$ cat src/rtl/seq_pkg.sv
// ---------------------------------------------------------------------------
// seq_pkg
// Shared definitions for the sequence feeder and the blocks around it:
// the default word width, the bit-index width helper, and the bit
// positions of the sticky error flags (reused by the status register).
// ---------------------------------------------------------------------------
package seq_pkg;

    localparam int DATA_W_DEF = 8;

    // Bit positions of the error flags inside an error vector
    localparam int ERR_OVF = 0;
    localparam int ERR_ACK = 1;

    // Width of an index that selects one bit of a DATA_W-wide word.
    // A single-bit word still gets a one-bit index so ports never collapse.
    function automatic int idx_w(input int w);
        return (w > 1) ? $clog2(w) : 1;
    endfunction

endpackage

$ cat src/rtl/seq_feeder_fifo.sv
// ---------------------------------------------------------------------------
// seq_feeder_fifo
// Single-clock synchronous FIFO feeding the serialiser.
// Ports:
//   clk, rst_n   clock (rising edge) and asynchronous active-low reset
//   push         write request; push_data is the word to store
//   pop          retire request for the head word
//   full, empty  occupancy flags decoded from the registered count
//   count        occupancy, 0..DEPTH
//   head         word at the read pointer
// A push while full is accepted only if a pop retires a word on the same
// edge, so the freed slot is reused immediately and count stays put.
// ---------------------------------------------------------------------------
module seq_feeder_fifo #(
    parameter int DATA_W = 8,
    parameter int DEPTH  = 4,
    parameter int CNT_W  = $clog2(DEPTH) + 1
) (
    input  logic              clk,
    input  logic              rst_n,
    input  logic              push,
    input  logic [DATA_W-1:0] push_data,
    input  logic              pop,
    output logic              full,
    output logic              empty,
    output logic [CNT_W-1:0]  count,
    output logic [DATA_W-1:0] head
);

    localparam int PTR_W = $clog2(DEPTH);

    logic [DATA_W-1:0] mem [DEPTH];
    logic [PTR_W-1:0]  wr_ptr;
    logic [PTR_W-1:0]  rd_ptr;
    logic              do_push;
    logic              do_pop;

    assign do_pop  = pop && !empty;
    assign do_push = push && (!full || do_pop);

    // Storage carries no reset; stale contents are never observed because
    // the consumer only looks at head while the FIFO is non-empty.
    always_ff @(posedge clk) begin
        if (do_push) begin
            mem[wr_ptr] <= push_data;
        end
    end

    // Pointers wrap naturally because DEPTH is a power of two.
    always_ff @(posedge clk or negedge rst_n) begin
        if (!rst_n) begin
            wr_ptr <= '0;
            rd_ptr <= '0;
            count  <= '0;
        end else begin
            if (do_push) begin
                wr_ptr <= wr_ptr + PTR_W'(1);
            end
            if (do_pop) begin
                rd_ptr <= rd_ptr + PTR_W'(1);
            end
            case ({do_push, do_pop})
                2'b10:   count <= count + CNT_W'(1);
                2'b01:   count <= count - CNT_W'(1);
                default: count <= count;
            endcase
        end
    end

    assign empty = (count == '0);
    assign full  = (count == CNT_W'(DEPTH));
    assign head  = mem[rd_ptr];

endmodule

$ cat src/rtl/seq_feeder.sv
// ---------------------------------------------------------------------------
// seq_feeder
// Buffers host words and presents the head word as an MSB-first bit stream
// to the sequence control block.
// Ports:
//   clk, rst_n      clock (rising edge) and asynchronous active-low reset
//   wr_en, wr_data  host write strobe and word
//   full, empty     FIFO occupancy flags
//   count           FIFO occupancy, 0..DEPTH
//   data_ack        one-cycle pulse retiring the head word
//   seq_rdy         head word valid and being serialised
//   ser_bit         current serial bit; bit_idx is its position (0 = MSB)
//   ovf_err         sticky: write attempted while full and nothing popped
//   ack_err         sticky: data_ack seen while empty
// Every output is derived from registers only.
// ---------------------------------------------------------------------------
module seq_feeder
    import seq_pkg::*;
#(
    parameter int DATA_W = DATA_W_DEF,
    parameter int DEPTH  = 4,
    parameter int CNT_W  = $clog2(DEPTH) + 1
) (
    input  logic                        clk,
    input  logic                        rst_n,
    input  logic                        wr_en,
    input  logic [DATA_W-1:0]           wr_data,
    output logic                        full,
    output logic                        empty,
    output logic [CNT_W-1:0]            count,
    input  logic                        data_ack,
    output logic                        seq_rdy,
    output logic                        ser_bit,
    output logic [idx_w(DATA_W)-1:0]    bit_idx,
    output logic                        ovf_err,
    output logic                        ack_err
);

    localparam int IDX_W = idx_w(DATA_W);

    logic [DATA_W-1:0] head;
    logic [DATA_W-1:0] shifted;
    logic              pop_ok;
    logic [1:0]        err_q;

    seq_feeder_fifo #(
        .DATA_W (DATA_W),
        .DEPTH  (DEPTH),
        .CNT_W  (CNT_W)
    ) u_fifo (
        .clk       (clk),
        .rst_n     (rst_n),
        .push      (wr_en),
        .push_data (wr_data),
        .pop       (data_ack),
        .full      (full),
        .empty     (empty),
        .count     (count),
        .head      (head)
    );

    assign pop_ok  = data_ack && !empty;
    assign seq_rdy = !empty;

    // Frame position: restarts at the MSB after every pop and while idle,
    // otherwise walks the word and wraps so an unacked word repeats.
    always_ff @(posedge clk or negedge rst_n) begin
        if (!rst_n) begin
            bit_idx <= '0;
        end else if (pop_ok || empty) begin
            bit_idx <= '0;
        end else if (bit_idx == IDX_W'(DATA_W - 1)) begin
            bit_idx <= '0;
        end else begin
            bit_idx <= bit_idx + IDX_W'(1);
        end
    end

    // Shifting left by bit_idx brings bit DATA_W-1-bit_idx to the top.
    assign shifted = head << bit_idx;
    assign ser_bit = seq_rdy & shifted[DATA_W-1];

    // A write while full is only an overflow when no pop frees a slot on
    // the same edge (full implies non-empty, so any ack is a real pop).
    always_ff @(posedge clk or negedge rst_n) begin
        if (!rst_n) begin
            err_q <= '0;
        end else begin
            if (wr_en && full && !data_ack) begin
                err_q[ERR_OVF] <= 1'b1;
            end
            if (data_ack && empty) begin
                err_q[ERR_ACK] <= 1'b1;
            end
        end
    end

    assign ovf_err = err_q[ERR_OVF];
    assign ack_err = err_q[ERR_ACK];

endmodule

$ cat config.mk
export PLATFORM = asap7
export DESIGN_NAME = seq_feeder
export DESIGN_NICKNAME = d
export VERILOG_FILES = /design/src/rtl/seq_pkg.sv /design/src/rtl/seq_feeder_fifo.sv /design/src/rtl/seq_feeder.sv
export SDC_FILE = /design/constraint.sdc
export NUM_CORES = 1
export LEC_CHECK = 0
export ABC_AREA = 1
export BUFFER_PORTS_ARGS = -buffer_cell BUFx2_ASAP7_75t_R
export CAP_MARGIN = 10
export CORE_MARGIN = 1
export CORE_UTILIZATION = 50
export CORNER = TC
export DETAILED_ROUTE_END_ITERATION = 16
export MAX_ROUTING_LAYER = M5
export PLACE_DENSITY = 0.75
export SYNTH_ARGS = -nofsm -noshare
export SYNTH_HDL_FRONTEND = slang
export SYNTH_SLANG_ARGS = --single-unit
$ cat constraint.sdc
# times in ps, capacitances in fF
create_clock -name clk -period 275 [get_ports clk]
set_input_delay 13.75 -clock clk [delete_from_list [all_inputs] [get_ports clk]]
set_output_delay 13.75 -clock clk [all_outputs]
set_load 3 [all_outputs]
==> impl_metrics.tcl <==
set metrics [dict create \
    outcome "complete, but fails checks" \
    failed_checks "negative setup slack" \
    coreArea_um2 63.4 \
    worstPathRequired_ps 261 \
    p_per_area_nw_per_um2 28300 \
    antenna_cells 0 \
    fin_ws_ps -31.6 \
    final_cells 381 \
    num_vias 2166 \
    rows 29 \
    ant_nets 0 \
    timing.hold.ws_ps 7.55 \
    dp_hpwl_um 404 \
    drt_iter0_markers 37 \
    synth.avg_cell_area_um2 0.133 \
    drv_cap 0 \
    min_period_ps 307 \
    tns_ps -31.6 \
    synthCells 250 \
    netlist_area_um2 33.4 \
    cts_buffers 5 \
    period_share_pct 111 \
    fin_util_pct 62.9 \
    layout-drive-gt1-share_pct 35.6 \
    grt_first_pass_wirelength_um 947 \
    reg2reg_to "u_fifo.mem[1][7]" \
    synth_cell_type_count 26 \
    yosys_warnings 1 \
    use_m4_pct 2.01 \
    use_m3_pct 14.1 \
    setup.worst_path.end "ser_bit" \
    path_buf_inv 3 \
    rsz0062_at_grt "yes" \
    port_buffers 23 \
    slew_violations 0 \
    drtPass1Iterations 2 \
    fill_cells 369 \
    viasPerCell 5.69 \
    area_growth_pct 19.5 \
    p_leak_nw 29.6 \
    tritoncts "built" \
    end_kind "output pin" \
    fin_nets 334 \
    reg2reg_from "u_fifo.count[0]" \
    start_kind "register" \
    die_area_um2 103 \
    drc 0 \
    crit_type "register to output pin" \
    r2r_slack_ps 7 \
    boundaryPins 24 \
    die_h_um 10.2 \
    hold_viol_final 0 \
    grt_pass1_vias 2049 \
    cts_sinks 44 \
    ys_ff_latch 44 \
    grt.m2_usage_pct 16.9 \
    arrival_ps 293 \
    crit_fanout 9 \
    finalSetupViolCount 1 \
    clk_latency_ps 54 \
    clk_pin_slew_ps 41 \
    max_freq_mhz 3260 \
    clockBufferDepth 2 \
    rr_worst_depth 6 \
    worstSetupStartpoint "u_fifo.rd_ptr[1]" \
    path_delay_family "simple AND/OR/NAND/NOR gates" \
    fin_skew_ps 3.69 \
    start_util_pct 52.6 \
    cp_slowest_cell "DFFASRHQNx1" \
    maxSlewHeadroom_pct 81.3 \
    cp_cell_sequence "BUFx3 > INVx3 > AND2x2 > NOR2x1 > OAI21x1 > NAND2x1 > NOR3x1 > NOR2x1 > BUFx3" \
    grt_start_max_net_pins 18 \
    multi_input_area_um2 16.4 \
    max_stage_delay_ps 69 \
    globalRoute.totalOverflow 0 \
    wirelength_um 552 \
    cts_root_buffer "BUFx2" \
    p_total_w 0.00113 \
    busiest_layer "M2" \
    routabilityCongestion 0.558 \
    worst_pin_slew_ps 59.8 \
    seq_area_um2 13.9 \
    routedWlPerCell_um 1.45 \
    cp.depth 9 \
    min_path_type "input port to register" \
    cts_max_level 2 \
    fp.dieW_um 10.2 \
    ys_seq_area_share_pct 41.6 \
    post-place-cells 342 \
    track_usage_pct 9.53 \
    ir_drop_mv 5.80 \
]
-- layout by cell type (no fill, tap or decap), drive strengths merged, types with 2 or more instances in the layout --
cell type,count
DFFHQN,32
BUF,73
AND3,5
AOI21,10
DFFASRHQN,12
OA21,2
AOI211,3
XOR2,6
OAI21,16
AND2,14
NAND2,11
TIEHI,12
NOR2,51
OR3,2
INV,31
OR2,4
AO21,36
-- worst reg2reg max path: cells and delay by family (launching register included) --
family          cells  stage delay (ps)
compound gates      2               62
buf+inv             1               32
simple gates        3               89
flops               1               76
-- synth_stat cells (all sizes together) --
master      n  area share [%]
OAI21      16             5.6
INV        30             4.0
NOR3        1            0.48
AOI21      10             3.5
OR4         1            0.35
AND2       14             3.7
AND3        5             1.3
OR2         4             1.0
OR3         2            0.52
DFFHQN     32              28
NOR2       51              14
AOI211      3             1.6
BUF        12             5.8
NAND3       1            0.48
AO21       36             9.7
XOR2        6             2.9
OA21        2            0.61
NAND2      11             3.1
DFFASRHQN  12              14
TIEHI       1            0.13
-- power by group --
group	total (W)	switching, W	internal, W
Sequential	0.000426	0.0000748	0.000351
Clock	0.0000953	0.0000620	0.0000333
Combinational	0.000607	0.000310	0.000296
Total	0.00113	0.000447	0.000681
-- how the worst min path moves through the flow --
| stage | cells after the start | startpoint | to |
|---|---|---|---|
| 6_report | 4 | data_ack | err_q[1] |
| 5_1_grt | 4 | wr_en | err_q[0] |
| 4_1_cts | 4 | wr_en | err_q[0] |
| 2_1_floorplan | 0 | rst_n | bit_idx[0] |
| 3_3_place_gp | 1 | rst_n | u_fifo.count[0] |
| 3_5_place_dp | 1 | rst_n | u_fifo.count[0] |
-- timing repair --
item | in CTS | in global routing
pin swaps | 3 | 3
resized for setup | 7 | 2
setup buffers | 2 | 3
setup endpoints to repair | 14 | 14
hold buffers | 24 | 0
cloned | 2 | 0
hold endpoints to repair | 50 | 0
-- flip-flops by register name (all words and copies together) (netlist names) --
signal         cells
u_fifo.mem        32
bit_idx            3
u_fifo.count       3
err_q              2
u_fifo.rd_ptr      2
u_fifo.wr_ptr      2
-- cells by family after synthesis --
logic type	count (synthesis)	synth area share (%)
compound gates	67	21.0
xor+xnor	6	2.88
buf+inv	42	9.75
flops	44	41.6
other cells	1	0.131
simple gates	90	24.7
-- layout make-up --
| cell class | instances | share of cell area, % |
|---|---|---|
| clock buffer | 7 | 1.50 |
| clock inverter | 1 | 0.183 |
| inverter | 30 | 3.40 |
| multi-input combinational | 163 | 41.0 |
| sequential | 44 | 34.8 |
| tap | 58 | 4.24 |
| tie | 12 | 1.32 |
| timing repair buffer | 66 | 13.5 |
-- per-stage QoR --
stage | setup slack (ps) | cell area (µm²)
floorplan | -5.95 | 34.0
global placement | 1.62 | 36.7
detailed placement | -3.99 | 36.7
CTS | -31.6 | 39.6
global route | -44.0 | 39.9
finish | -31.6 | 39.9
-- routing by layer --
metal | vias up | wire length (µm)
M3 | 77 | 265
M5 | 0 | 25
M7 | - | 0
M6 | 0 | 0
M2 | 1147 | 225
M4 | 23 | 36
M1 | 919 | -
No activity file was read; power rests on OpenSTA's default activity.
